**src/rtl/uart_pkg.sv**
```systemverilog
// Shared types and helpers for the UART receive path: frame-format enums,
// the receiver state encoding and the receive FIFO entry layout.
package uart_pkg;

    localparam int RX_DATA_W = 8;

    typedef enum logic [1:0] {
        PAR_NONE = 2'd0,
        PAR_EVEN = 2'd1,
        PAR_ODD  = 2'd2
    } parity_e;

    typedef enum logic [2:0] {
        ST_IDLE,
        ST_START,
        ST_DATA,
        ST_PARITY,
        ST_STOP1,
        ST_STOP2,
        ST_BRKWAIT
    } rx_state_e;

    typedef struct packed {
        logic                 brk;
        logic                 ferr;
        logic                 perr;
        logic [RX_DATA_W-1:0] data;
    } rx_entry_t;

    // Code 3 is an alias for "no parity".
    function automatic parity_e decode_parity(input logic [1:0] code);
        case (code)
            2'd1:    return PAR_EVEN;
            2'd2:    return PAR_ODD;
            default: return PAR_NONE;
        endcase
    endfunction

    function automatic logic [3:0] clamp_bits(input logic [3:0] bits, input int max_bits);
        if (bits < 4'd5) return 4'd5;
        if (int'(bits) > max_bits) return 4'(max_bits);
        return bits;
    endfunction

endpackage

```
**src/rtl/sync_fifo.sv**
```systemverilog
// Show-ahead synchronous FIFO: the head entry is visible on head whenever
// the FIFO is non-empty and reads as zero when empty.
module sync_fifo #(
    parameter int DEPTH = 8,
    parameter int WIDTH = 8
) (
    input  logic                       clk,
    input  logic                       srst,
    input  logic                       push,
    input  logic [WIDTH-1:0]           push_data,
    input  logic                       pop,
    output logic [WIDTH-1:0]           head,
    output logic                       full,
    output logic                       empty,
    output logic [$clog2(DEPTH+1)-1:0] level
);
    localparam int AW = $clog2(DEPTH);
    localparam int LW = $clog2(DEPTH+1);

    logic [WIDTH-1:0] mem_q [DEPTH];
    logic [AW-1:0]    wr_ptr_q, wr_ptr_d;
    logic [AW-1:0]    rd_ptr_q, rd_ptr_d;
    logic [LW-1:0]    level_q, level_d;
    logic             do_push, do_pop;

    always_comb begin
        do_pop   = pop && (level_q != '0);
        // A push on a full FIFO still lands when the head leaves in the same cycle.
        do_push  = push && ((level_q != LW'(DEPTH)) || do_pop);
        wr_ptr_d = do_push ? wr_ptr_q + AW'(1) : wr_ptr_q;
        rd_ptr_d = do_pop  ? rd_ptr_q + AW'(1) : rd_ptr_q;
        level_d  = level_q;
        case ({do_push, do_pop})
            2'b10:   level_d = level_q + LW'(1);
            2'b01:   level_d = level_q - LW'(1);
            default: level_d = level_q;
        endcase
    end

    always_ff @(posedge clk) begin
        if (srst) begin
            wr_ptr_q <= '0;
            rd_ptr_q <= '0;
            level_q  <= '0;
        end else begin
            wr_ptr_q <= wr_ptr_d;
            rd_ptr_q <= rd_ptr_d;
            level_q  <= level_d;
        end
    end

    always_ff @(posedge clk) begin
        if (do_push) mem_q[wr_ptr_q] <= push_data;
    end

    assign empty = (level_q == '0);
    assign full  = (level_q == LW'(DEPTH));
    assign level = level_q;
    assign head  = empty ? '0 : mem_q[rd_ptr_q];

endmodule

```
**src/rtl/uart_rx_fifo.sv**
```systemverilog
// Oversampled UART receiver with runtime frame format, per-character error
// tags and a show-ahead receive FIFO feeding a ready/read consumer.
module uart_rx_fifo
    import uart_pkg::*;
#(
    parameter int DATA_W = 8,
    parameter int OVS    = 16,
    parameter int DEPTH  = 8,
    parameter int DIV_W  = 16
) (
    input  logic                       sclk,
    input  logic                       rst,
    input  logic [DIV_W-1:0]           div,
    input  logic [3:0]                 cfg_bits,
    input  logic [1:0]                 cfg_parity,
    input  logic                       cfg_stop2,
    input  logic                       rx,
    input  logic                       read,
    output logic                       ready,
    output logic [DATA_W-1:0]          char,
    output logic                       perr,
    output logic                       ferr,
    output logic                       brk,
    output logic [$clog2(DEPTH+1)-1:0] level,
    output logic                       overrun,
    input  logic                       ovr_clr
);
    localparam int TW = $clog2(OVS);
    localparam logic [TW-1:0] T_S0  = TW'(OVS/2 - 1);
    localparam logic [TW-1:0] T_S1  = TW'(OVS/2);
    localparam logic [TW-1:0] T_MID = TW'(OVS/2 + 1);
    localparam logic [TW-1:0] T_END = TW'(OVS - 1);

    typedef struct packed {
        logic              brk;
        logic              ferr;
        logic              perr;
        logic [DATA_W-1:0] data;
    } entry_t;

    rx_state_e         state_q, state_d;
    logic              rx_s1_q, rx_s1_d, rx_s2_q, rx_s2_d, rx_prev_q, rx_prev_d;
    logic [DIV_W-1:0]  cnt_q, cnt_d, div_cfg_q, div_cfg_d;
    logic [TW-1:0]     tick_idx_q, tick_idx_d;
    logic [1:0]        samp_q, samp_d;
    logic [3:0]        bits_q, bits_d, bit_idx_q, bit_idx_d;
    parity_e           par_q, par_d;
    logic              stop2_q, stop2_d;
    logic [DATA_W-1:0] data_q, data_d;
    logic              par_bit_q, par_bit_d, perr_q, perr_d, ferr_q, ferr_d;
    logic              overrun_q, overrun_d;
    logic              tick, start_det, maj, mid, bit_end, push, drop;
    entry_t            push_entry, head_entry;
    logic              fifo_full, fifo_empty;

    always_comb begin
        rx_s1_d    = rx;
        rx_s2_d    = rx_s1_q;
        rx_prev_d  = rx_s2_q;
        state_d    = state_q;
        cnt_d      = cnt_q;
        tick_idx_d = tick_idx_q;
        samp_d     = samp_q;
        div_cfg_d  = div_cfg_q;
        bits_d     = bits_q;
        par_d      = par_q;
        stop2_d    = stop2_q;
        bit_idx_d  = bit_idx_q;
        data_d     = data_q;
        par_bit_d  = par_bit_q;
        perr_d     = perr_q;
        ferr_d     = ferr_q;
        push       = 1'b0;

        tick      = (state_q != ST_IDLE) && (cnt_q == '0);
        start_det = (state_q == ST_IDLE) && rx_prev_q && !rx_s2_q;
        // Third sample is taken live at the mid tick so the decision is available there.
        maj       = (samp_q[0] & samp_q[1]) | (samp_q[0] & rx_s2_q) | (samp_q[1] & rx_s2_q);
        mid       = tick && (tick_idx_q == T_MID);
        bit_end   = tick && (tick_idx_q == T_END);

        if (tick) begin
            cnt_d      = div_cfg_q;
            tick_idx_d = bit_end ? '0 : tick_idx_q + TW'(1);
            if (tick_idx_q == T_S0) samp_d[0] = rx_s2_q;
            if (tick_idx_q == T_S1) samp_d[1] = rx_s2_q;
        end else if (state_q != ST_IDLE) begin
            cnt_d = cnt_q - DIV_W'(1);
        end

        case (state_q)
            ST_IDLE: begin
                if (start_det) begin
                    cnt_d      = div;
                    tick_idx_d = '0;
                    div_cfg_d  = div;
                    bits_d     = clamp_bits(cfg_bits, DATA_W);
                    par_d      = decode_parity(cfg_parity);
                    stop2_d    = cfg_stop2;
                    bit_idx_d  = '0;
                    data_d     = '0;
                    par_bit_d  = 1'b0;
                    perr_d     = 1'b0;
                    ferr_d     = 1'b0;
                    state_d    = ST_START;
                end
            end
            ST_START: begin
                if (mid && maj)   state_d = ST_IDLE;
                else if (bit_end) state_d = ST_DATA;
            end
            ST_DATA: begin
                for (int i = 0; i < DATA_W; i++) begin
                    if (mid && (bit_idx_q == 4'(i))) data_d[i] = maj;
                end
                if (bit_end) begin
                    if (bit_idx_q == bits_q - 4'd1)
                        state_d = (par_q != PAR_NONE) ? ST_PARITY : ST_STOP1;
                    else
                        bit_idx_d = bit_idx_q + 4'd1;
                end
            end
            ST_PARITY: begin
                if (mid) begin
                    par_bit_d = maj;
                    perr_d    = (^data_q) ^ maj ^ (par_q == PAR_ODD);
                end
                if (bit_end) state_d = ST_STOP1;
            end
            ST_STOP1: begin
                if (mid) begin
                    ferr_d = ~maj;
                    if (!stop2_q) begin
                        push    = 1'b1;
                        state_d = maj ? ST_IDLE : ST_BRKWAIT;
                    end
                end else if (bit_end) begin
                    state_d = ST_STOP2;
                end
            end
            ST_STOP2: begin
                if (mid) begin
                    ferr_d  = ferr_q | ~maj;
                    push    = 1'b1;
                    state_d = (ferr_q | ~maj) ? ST_BRKWAIT : ST_IDLE;
                end
            end
            ST_BRKWAIT: begin
                if (rx_s2_q) state_d = ST_IDLE;
            end
            default: state_d = ST_IDLE;
        endcase

        push_entry.brk  = ferr_d & ~(|data_q) & ~par_bit_q;
        push_entry.ferr = ferr_d;
        push_entry.perr = perr_q;
        push_entry.data = data_q;

        drop      = push && fifo_full && !(read && ready);
        overrun_d = overrun_q;
        if (ovr_clr) overrun_d = 1'b0;
        if (drop)    overrun_d = 1'b1;
    end

    always_ff @(posedge sclk) begin
        if (rst) begin
            state_q    <= ST_IDLE;
            rx_s1_q    <= 1'b1;
            rx_s2_q    <= 1'b1;
            rx_prev_q  <= 1'b1;
            cnt_q      <= div;
            div_cfg_q  <= div;
            tick_idx_q <= '0;
            samp_q     <= '0;
            bits_q     <= 4'd5;
            par_q      <= PAR_NONE;
            stop2_q    <= 1'b0;
            bit_idx_q  <= '0;
            data_q     <= '0;
            par_bit_q  <= 1'b0;
            perr_q     <= 1'b0;
            ferr_q     <= 1'b0;
            overrun_q  <= 1'b0;
        end else begin
            state_q    <= state_d;
            rx_s1_q    <= rx_s1_d;
            rx_s2_q    <= rx_s2_d;
            rx_prev_q  <= rx_prev_d;
            cnt_q      <= cnt_d;
            div_cfg_q  <= div_cfg_d;
            tick_idx_q <= tick_idx_d;
            samp_q     <= samp_d;
            bits_q     <= bits_d;
            par_q      <= par_d;
            stop2_q    <= stop2_d;
            bit_idx_q  <= bit_idx_d;
            data_q     <= data_d;
            par_bit_q  <= par_bit_d;
            perr_q     <= perr_d;
            ferr_q     <= ferr_d;
            overrun_q  <= overrun_d;
        end
    end

    sync_fifo #(
        .DEPTH (DEPTH),
        .WIDTH (DATA_W + 3)
    ) u_fifo (
        .clk       (sclk),
        .srst      (rst),
        .push      (push),
        .push_data (push_entry),
        .pop       (read),
        .head      (head_entry),
        .full      (fifo_full),
        .empty     (fifo_empty),
        .level     (level)
    );

    assign ready   = ~fifo_empty;
    assign char    = head_entry.data;
    assign perr    = head_entry.perr;
    assign ferr    = head_entry.ferr;
    assign brk     = head_entry.brk;
    assign overrun = overrun_q;

endmodule

```
**config.mk**
```make
export PLATFORM = asap7
export DESIGN_NAME = uart_rx_fifo
export DESIGN_NICKNAME = d
export VERILOG_FILES = /design/src/rtl/uart_pkg.sv /design/src/rtl/sync_fifo.sv /design/src/rtl/uart_rx_fifo.sv
export SDC_FILE = /design/constraint.sdc
export NUM_CORES = 1
export LEC_CHECK = 0
export ABC_CLOCK_PERIOD_IN_PS = 770
export BUFFER_PORTS_ARGS = -buffer_cell BUFx4_ASAP7_75t_R
export CORE_ASPECT_RATIO = 0.6
export CORE_MARGIN = 2
export CORE_UTILIZATION = 50
export CORNER = WC
export CTS_CLUSTER_DIAMETER = 8
export DETAILED_ROUTE_END_ITERATION = 10
export HOLD_SLACK_MARGIN = 15.0
export MAX_ROUTING_LAYER = M5
export PLACE_DENSITY = 0.69
export SYNTH_ARGS = -nofsm -noshare
export SYNTH_HDL_FRONTEND = slang
export SYNTH_HIERARCHICAL = 1
export SYNTH_MINIMUM_KEEP_SIZE = 0
export SYNTH_SLANG_ARGS = --single-unit
export TNS_END_PERCENT = 50
```
**constraint.sdc**
```tcl
# times in ps, capacitances in fF
create_clock -name sclk -period 770 [get_ports sclk]
set_clock_uncertainty 5 [all_clocks]
set_input_delay 38.5 -clock sclk [delete_from_list [all_inputs] [get_ports sclk]]
set_output_delay 38.5 -clock sclk [all_outputs]
set_load 0.5 [all_outputs]
```
==> metrics.md, run 1 <==
| Metric | Value |
|---|---|
| Wire length on M3 | `1.11 mm` |
| DR WL/cell | `2.24 um` |
| Proportion of layout cells with a drive suffix above 1 | `31.5%` |
| Post-synthesis average cell area | `0.123 um^2` |
| Worst setup path class | `flip-flop to flip-flop` |
| Hold depth | `5` |
| Cells after DPL | `1,109` |
| Util after Layout | `57.1%` |
| Final Setup Violations | `0` |
| Post-Synthesis Cell Area | `128 um^2` |
| Worst setup margin | `62.5 ps` |
| TritonCTS clock tree | `built` |
| Required time worst endpoint | `885 ps` |
| Max cap viols | `0` |
| Chip height | `16.4 um` |
| Nature of the critical path endpoint | `flip-flop` |
| Total wire length | `2.76 mm` |
| Least-Margin Pin Slew | `301 ps` |
| F_max | `1410 MHz` |
| Row count | `45` |
| PD cells | `4630 nW/um^2` |
| Hold_sp | `cfg_bits[1]` |
| CTS Sinks | `168` |
| Largest net degree at the start of global routing | `89` |
| Ys async rst share | `0%` |
| Worst relative slew slack | `5.81%` |
| CP delay by family, top | `simple AND/OR/NAND/NOR gates` |
| CP cell instances | `AND4x1 > AND4x2 > AND2x4 > AND4x2 > OR3x1 > INVx1 > FAx1 > INVx1 > OR4x1 > AND5x1 > AO21x2` |
| All-Layer GR Usage | `10.7%` |
| Critical Path Source Type | `flip-flop` |
| CP max stage delay | `110 ps` |
| Main synth FF type | `DFFHQNx1` |
| Bufs on Longest Clock Path | `2` |
| CP bufs+invs | `2` |
| Boundary Pins | `45` |
| Full die area | `404 um^2` |
| Count of unique library cells instantiated by Yosys | `47` |
| Syn_nets | `1,066` |
| FF-to-FF Start | `cnt_q[12]` |
| Critical Path AT | `823 ps` |
| Synthesis-stage register bit count | `168` |
| Fin area | `143 um^2` |
| Setup_tns | `0 ps` |
| Dpl hpwl | `1.88 mm` |
| Core Area | `250 um^2` |
| Pleak | `1880 nW` |
| Overflow after GRT | `0` |
| Slew Limit Fails | `0` |
| Critical R2R Capture | `u_fifo/level[2]` |
| Die Width | `24.7 um` |
| Initial Utilization | `51.2%` |
| Status | `finished clean` |
| Final ANT Viol Nets | `0` |
| Final GP Congestion | `0.624` |
| Starting DRC count in detailed routing | `284` |
| Max layer used | `M5` |
| Crit-path max FO | `12` |
| Fillcell total | `1,284` |
| Vias in the first global route | `8,240` |
| Worst VDD drop | `2.21 mV` |
| Clk slew on worst S/H paths | `25 ps` |
| Depth of the CTS H-tree | `4` |
| Final hold viol count | `0` |
| Final Non-Filler Cells | `1,228` |
| R2R cell count | `11` |
| Ys Warns | `33` |
| Placed Area | `130 um^2` |
| Hold Crit Class | `primary input to flip-flop` |
| Hold endpoint | `bits_q[1]` |
| Pre-CTS setup slack | `77.1 ps` |
| Crit share post-route | `91.9%` |
| Post-cts resize count | `0` |
| DR WL M4 | `273 um` |
| Vias per cell | `7.67` |
| Post-Synthesis Cells | `1,037` |
| Register area | `49.0 um^2` |
| Later-pin clock latency in the skew report | `128 ps` |
| Most common cell after layout, fill and taps aside | `DFFHQNx1` |
| R2R Setup Slk | `62 ps` |
| Register area share after synthesis | `38.3%` |
| Net count reported at finish | `1,154` |
| Fin crit period | `708 ps` |
| Num CTS Buffers | `17` |
| Residual DRC | `0` |
| M2 Wirelength | `1.31 mm` |
| RSZ-0062 raised after global routing | `no` |
| First-pass GRT wire length | `4.27 mm` |
| Most frequent cells in the layout | `166 x DFFHQNx1, 128 x INVx1, 127 x AO21x1` |
| Worst path slowest cell | `DFFHQNx1` |
| Area used by multi-input combinational logic | `66.8 um^2` |
| CTS Root Cell | `BUFx4` |
| DR pass1 iterations | `4` |
| DR vias | `9,418` |
| N_diodes | `0` |
| IO Port Bufs | `44` |
| Area delta synth->final | `11.5%` |
## worst max-delay path by stage
| stage | slack (ps) | from | depth (start not counted) | endpoint |
|---|---|---|---|---|
| 2_1_floorplan | 148 | cnt_q[12] | 11 | u_fifo/level[2] |
| 5_1_grt | 42 | cnt_q[12] | 11 | u_fifo/level[2] |
| 6_report | 62 | cnt_q[12] | 11 | u_fifo/level[2] |
| 3_3_place_gp | 88 | cnt_q[12] | 11 | u_fifo/level[2] |
| 3_5_place_dp | 77 | cnt_q[12] | 11 | u_fifo/level[2] |
| 4_1_cts | 72 | cnt_q[12] | 11 | u_fifo/level[2] |
## metrics by stage
| stage | hold WS [ps] | power [mW] |
|---|---|---|
| after floorplan | 24.8 | 0.411 |
| after global placement | 63.1 | 0.453 |
| after detailed placement | 65.1 | 0.453 |
| after CTS | 15.2 | 0.660 |
| after global routing | 15.2 | 0.680 |
| final | 22.2 | 0.661 |
## synth_stat cells, types with 20 or more instances
cell	n	area (um^2)
OA211x2	62	7.23
OA21x2	26	2.65
XNOR2x2	20	3.21
BUFx2	42	3.06
AO21x1	127	11.1
OR3x1	47	4.11
BUFx3	31	2.71
INVx1	128	5.60
OR4x1	21	2.14
AND3x1	97	8.49
NOR2x1	43	3.76
AND2x2	29	2.54
AND4x1	22	2.25
DFFHQNx1	168	49.0
NAND2x1	70	6.12
## state kept, by name (all words and copies together) (netlist names), named ones only
name / count
par_bit_q: 1
overrun: 1
samp_q: 2
stop2_q: 1
rx_s1_q: 1
div_cfg_q: 16
u_fifo/wr_ptr_q: 3
u_fifo/rd_ptr_q: 3
bits_q: 4
bit_idx_q: 4
par_q: 2
u_fifo/mem_q: 88
data_q: 8
cnt_q: 16
u_fifo/level: 4
tick_idx_q: 4
ferr_q: 1
rx_prev_q: 1
rx_prev_d: 1
state_q: 3
perr_q: 1
## power breakdown
group | leakage, nW | internal (mW) | switching (mW)
combinational | 1300 | 0.116 | 0.0997
sequential | 455 | 0.225 | 0.0142
clock | 127 | 0.126 | 0.0783
## metal layers
layer  track usage, %  vias to the layer above
M6                  -                        0
M1                  -                     3731
M4               2.26                       49
M3               13.3                      570
M5               2.10                        0
M2               22.8                     5068
M7                  -                        -
## logic make-up (layout without fill, tap and decap cells)
group	after synthesis	after routing	share of synthesized area, %
AOI/OAI and AO/OA	259	259	20.9
xor gates and xnor gates	23	23	2.88
adders and majority gates	2	2	0.262
buffers and inverters	208	309	9.53
DFF	168	168	38.3
and+or+nand+nor	377	377	28.1
## repair_timing
action | 4_1_cts | 5_1_grt
hold buffers | 87 | 0
hold endpoints to repair | 59 | 0
setup buffers | 0 | 0
## layout make-up
cell class                      count  share of cell area, %
Timing Repair Buffer              147                   8.47
Inverter                          130                   4.03
Clock inverter                      5                  0.450
Sequential cell                   168                   34.4
Clock buffer                       27                   4.05
Multi-Input combinational cell    661                   46.8
Tap cell                           90                   1.84
## worst reg2reg max path, delay by kind of cell, from the launching register on
| kind | cells | stage delay, ps |
|---|---|---|
| fa+ha+maj | 1 | 50 |
| buf+inv | 2 | 51 |
| flops | 1 | 110 |
| compound gates | 1 | 38 |
| simple gates | 7 | 447 |
(Power assumes the default switching activity.)
==> inputs of run 2 (changes only) <==
- ABC_CLOCK_PERIOD_IN_PS: 770 -> 710
- clock period: 770 -> 710 ps (I/O delays scaled with it)
==> metrics.md, run 2 (same netlist as run 1, synthesis figures left out) <==
| Metric | Value |
|---|---|
| Status | `finished clean` |
| Wire length on M3 | `1.14 mm` |
| Fin crit period | `671 ps` |
| Full die area | `404 um^2` |
| RSZ-0062 raised after global routing | `no` |
| Pre-CTS setup slack | `54.9 ps` |
| Max cap viols | `0` |
| Die Width | `24.7 um` |
| Largest net degree at the start of global routing | `30` |
| Depth of the CTS H-tree | `4` |
| Critical Path Start | `cnt_q[7]` |
| Clk slew on worst S/H paths | `24 ps` |
| Worst VDD drop | `2.27 mV` |
| Pleak | `1910 nW` |
| Reg with most FFs | `u_fifo/mem_q` |
| Hold-fix buffers, CTS | `88` |
| Initial Utilization | `51.2%` |
| Boundary Pins | `45` |
| Slew Limit Fails | `0` |
| Hold_sp | `cfg_bits[3]` |
| Fillcell total | `1,325` |
| Final Non-Filler Cells | `1,239` |
| Area delta synth->final | `12.4%` |
| All-Layer GR Usage | `10.8%` |
| Cells after DPL | `1,118` |
| Vias per cell | `7.68` |
| Top flop regs | `u_fifo/mem_q: 88 flops, cnt_q: 16 flops, div_cfg_q: 16 flops` |
| Later-pin clock latency in the skew report | `129 ps` |
| PD cells | `5050 nW/um^2` |
| Final hold viol count | `0` |
| IO Port Bufs | `44` |
| Worst setup margin | `39.4 ps` |
| Critical Path AT | `787 ps` |
| DR WL M4 | `324 um` |
| Most frequent cells in the layout | `166 x DFFHQNx1, 128 x INVx1, 127 x AO21x1` |
| Final GP Congestion | `0.614` |
| Crit-path max FO | `9` |
| Post-cts resize count | `0` |
| Critical Path Source Type | `flip-flop` |
| CTS Root Cell | `BUFx4` |
| DR WL/cell | `2.25 um` |
| Setup_tns | `0 ps` |
| R2R Setup Slk | `39 ps` |
| Required time worst endpoint | `826 ps` |
| Final ANT Viol Nets | `0` |
| Area used by multi-input combinational logic | `66.8 um^2` |
| Overflow after GRT | `0` |
| Crit share post-route | `94.5%` |
| Power after layout | `0.727 mW` |
| DR vias | `9,511` |
| Final Setup Violations | `0` |
| Largest register FFs | `88` |
| M2 Wirelength | `1.25 mm` |
| Net count reported at finish | `1,165` |
| Starting DRC count in detailed routing | `266` |
| Residual DRC | `0` |
| Nature of the critical path endpoint | `flip-flop` |
| Worst relative slew slack | `42.4%` |
| F_max | `1490 MHz` |
| Bufs on Longest Clock Path | `2` |
| Proportion of layout cells with a drive suffix above 1 | `32.1%` |
| DR pass1 iterations | `4` |
| Hold WS | `22.4 ps` |
| CTS Sinks | `168` |
| FF-to-FF Start | `cnt_q[7]` |
| TritonCTS clock tree | `built` |
| Total wire length | `2.78 mm` |
| Dpl hpwl | `1.90 mm` |
| Worst setup path class | `flip-flop to flip-flop` |
| # Post-CTS Setup Buffers | `0` |
| Core Area | `250 um^2` |
| Row count | `45` |
| Register area | `49.0 um^2` |
| Least-Margin Pin Slew | `184 ps` |
| N_diodes | `0` |
| Num CTS Buffers | `17` |
| Vias in the first global route | `8,402` |
| Hold Crit Class | `primary input to flip-flop` |
| Most common cell after layout, fill and taps aside | `DFFHQNx1` |
| First-pass GRT wire length | `4.34 mm` |
| Chip height | `16.4 um` |
[run 2: changes by cell type in the layout (fill, tap and decap cells not counted), sizes merged]
cell,before,now
BUF,174,186
INV,134,133
[run 2: final timing paths]
| kind | to | cells after the start |
|---|---|---|
| setup / recovery | u_fifo/level[2] | 11 |
| hold / removal | bits_q[0] | 6 |
| setup reg to reg | u_fifo/level[2] | 11 |
| hold reg to reg | rx_prev_d | 1 |
[run 2: report_power, final]
group          switching (mW)  internal (mW)  leakage (nW)
clock                  0.0852          0.145           134
combinational           0.107          0.126          1320
sequential             0.0184          0.244           455
[run 2: layout make-up]
class / instances / share of cell area [%]
Tap cell: 90 / 1.82
Timing Repair Buffer: 158 / 9.03
Inverter: 130 / 3.99
Clock buffer: 28 / 4.28
Clock inverter: 4 / 0.375
Sequential cell: 168 / 34.1
Multi-Input combinational cell: 661 / 46.4
[run 2: routing by layer]
metal  vias to the layer above  share of wire (%)  track usage [%]
M1                        3753                  -                -
M3                         577                 41             13.9
M5                           0                2.2             1.76
M6                           0                  0                -
M2                        5131                 45             21.8
M4                          50                 12             3.41
M7                           -                  0                -
[run 2: through the flow]
stage	area, um^2	util (%)
6_report	144	57.6
3_5_place_dp	131	52.3
2_1_floorplan	128	-
3_3_place_gp	131	52.3
4_1_cts	144	57.5
5_1_grt	144	57.6
[run 2: worst max-delay path, stage by stage (launching register included)]
cell,delay [ps]
DFFHQNx1,95
AND4x2,75
AND4x2,75
AND2x4,37
AND4x2,71
OR3x1,51
INVx1,25
FAx1,50
INVx1,24
OR4x1,69
AND5x1,44
AO21x2,38
==> inputs of run 3 (changes only) <==
- CORE_ASPECT_RATIO: 0.6 -> default
==> metrics.md, run 3 (same netlist as run 1, synthesis figures left out) <==
| Metric | Value |
|---|---|
| Clock share of power | `31.9%` |
| GR Util M2 | `17.6%` |
| F_max | `1450 MHz` |
| Most common cell after layout, fill and taps aside | `DFFHQNx1` |
| CTS Sinks | `168` |
| Later-pin clock latency in the skew report | `128 ps` |
| Most frequent cells in the layout | `166 x DFFHQNx1, 128 x INVx1, 127 x AO21x1` |
| GR Layer Usage M3 | `16.8%` |
| Final Setup Violations | `0` |
| Worst relative slew slack | `31.4%` |
| Global-route track usage on M4 | `1.88%` |
| Area delta synth->final | `13.0%` |
| DR WL M4 | `180 um` |
| Power after layout | `0.722 mW` |
| Row count | `58` |
| Critical Path AT | `801 ps` |
| Int Pwr | `0.511 mW` |
| Pleak | `1900 nW` |
| Combinational power share | `31.8%` |
| M2 Wirelength | `1.05 mm` |
| RSZ-0062 raised after global routing | `no` |
| PD cells | `5000 nW/um^2` |
| Final GP Congestion | `0.625` |
| # Post-CTS Setup Buffers | `0` |
| Worst setup path class | `flip-flop to flip-flop` |
| Starting DRC count in detailed routing | `210` |
| Overflow after GRT | `0` |
| Nature of the critical path endpoint | `flip-flop` |
| CTS Root Cell | `BUFx4` |
| Clk slew on worst S/H paths | `28 ps` |
| Crit-path max FO | `12` |
| CP cell instances | `AND4x2 > AND4x2 > AND2x4 > AND4x2 > OR3x1 > INVx1 > FAx1 > INVx1 > OR4x1 > AND5x1 > AO21x2` |
| Placed Area | `131 um^2` |
| Setup_tns | `0 ps` |
| Vias in the first global route | `8,424` |
| Reg with most FFs | `u_fifo/mem_q` |
| Net count reported at finish | `1,159` |
| Worst path slowest cell | `DFFHQNx1` |
| Net Switching | `0.210 mW` |
| Fin crit period | `689 ps` |
| Full die area | `400 um^2` |
| Proportion of layout cells with a drive suffix above 1 | `31.8%` |
| Least-Margin Pin Slew | `219 ps` |
| GRT busiest layer | `M2` |
| DR vias | `9,106` |
| Hold Crit Class | `primary input to flip-flop` |
| Initial Utilization | `51.3%` |
| Boundary Pins | `45` |
| First-pass GRT wire length | `4.20 mm` |
| Required time worst endpoint | `822 ps` |
| Worst VDD drop | `2.32 mV` |
| Residual DRC | `0` |
| Total wire length | `2.66 mm` |
| N_diodes | `0` |
| DR pass1 iterations | `4` |
| Top flop regs | `u_fifo/mem_q: 88 flops, cnt_q: 16 flops, div_cfg_q: 16 flops` |
| Switching share of power | `29.0%` |
| CP max stage delay | `97 ps` |
| TritonCTS clock tree | `built` |
| IO Port Bufs | `44` |
| Bufs on Longest Clock Path | `2` |
| Vias per cell | `7.23` |
| Max cap viols | `0` |
| Num CTS Buffers | `17` |
| All-Layer GR Usage | `10.2%` |
| Dpl hpwl | `1.76 mm` |
| Critical Path Source Type | `flip-flop` |
| Final hold viol count | `0` |
| Status | `finished clean` |
| Largest register FFs | `88` |
| Depth of the CTS H-tree | `4` |
| Core Area | `249 um^2` |
| Crit share post-route | `97.1%` |
| Slew Limit Fails | `0` |
| Fin area | `145 um^2` |
| DR WL/cell | `2.11 um` |
| Die Width | `20.0 um` |
| Sequential group share of total power | `36.3%` |
| Largest net degree at the start of global routing | `42` |
| Final ANT Viol Nets | `0` |
| Most frequent CP cell | `AND4x2` |
| Wire length on M3 | `1.38 mm` |
| Chip height | `20.0 um` |
==> run 3: repair_timing <==
| item | CTS | global route |
|---|---|---|
| hold buffers | 85 | 1 |
| endpoints found under the hold margin | 59 | 3 |
| gates resized for setup | 0 | 0 |
==> run 3: power by group through the flow <==
stage / registers, mW / clock network [mW] / logic [mW]
detailed placement: 0.270 / 0 / 0.222
floorplan: 0.264 / 0 / 0.182
global route: 0.263 / 0.239 / 0.242
finish: 0.262 / 0.230 / 0.230
CTS: 0.262 / 0.232 / 0.231
global placement: 0.269 / 0 / 0.221
==> run 3: final timing paths <==
kind                            startpoint               to  slack [ps]  cells after the start
worst max-delay path              cnt_q[7]  u_fifo/level[2]          21                     11
worst min-delay path                  read  u_fifo/level[2]          20                      5
worst max register to register    cnt_q[7]  u_fifo/level[2]          21                     11
worst min register to register     rx_s1_q        rx_prev_d          63                      1
==> run 3: critical path: cells and delay by family, from the launching register on <==
| kind | cells | cell delay (ps) |
|---|---|---|
| compound gates | 1 | 38 |
| fa+ha+maj | 1 | 49 |
| buf+inv | 2 | 50 |
| flops | 1 | 97 |
| simple gates | 7 | 438 |
==> run 3: final cells by class <==
type / instances / area, um^2
fill: 1302 / 105
multi-input combinational: 661 / 66.8
sequential: 168 / 49.0
timing repair buffer: 152 / 12.6
clock buffer: 26 / 5.88
inverter: 130 / 5.74
tap: 116 / 3.38
clock inverter: 6 / 1.25
==> run 3: through the flow <==
step	instances	worst slack [ps]	hold WS [ps]	util, %
after floorplan	1037	87.6	21.8	-
after global placement	1141	44.1	63.0	52.6
after detailed placement	1141	36.5	63.4	52.6
after CTS	1258	25.5	15.3	57.9
after global routing	1259	9.07	15.3	58.0
final	1259	20.8	20.0	58.0
==> run 3: layer usage <==
layer | up-vias | part of all wire, %
M2 | 4947 | 39
M5 | 0 | 1.9
M6 | 0 | 0
M1 | 3741 | -
M4 | 50 | 6.8
M3 | 368 | 52
M7 | - | 0
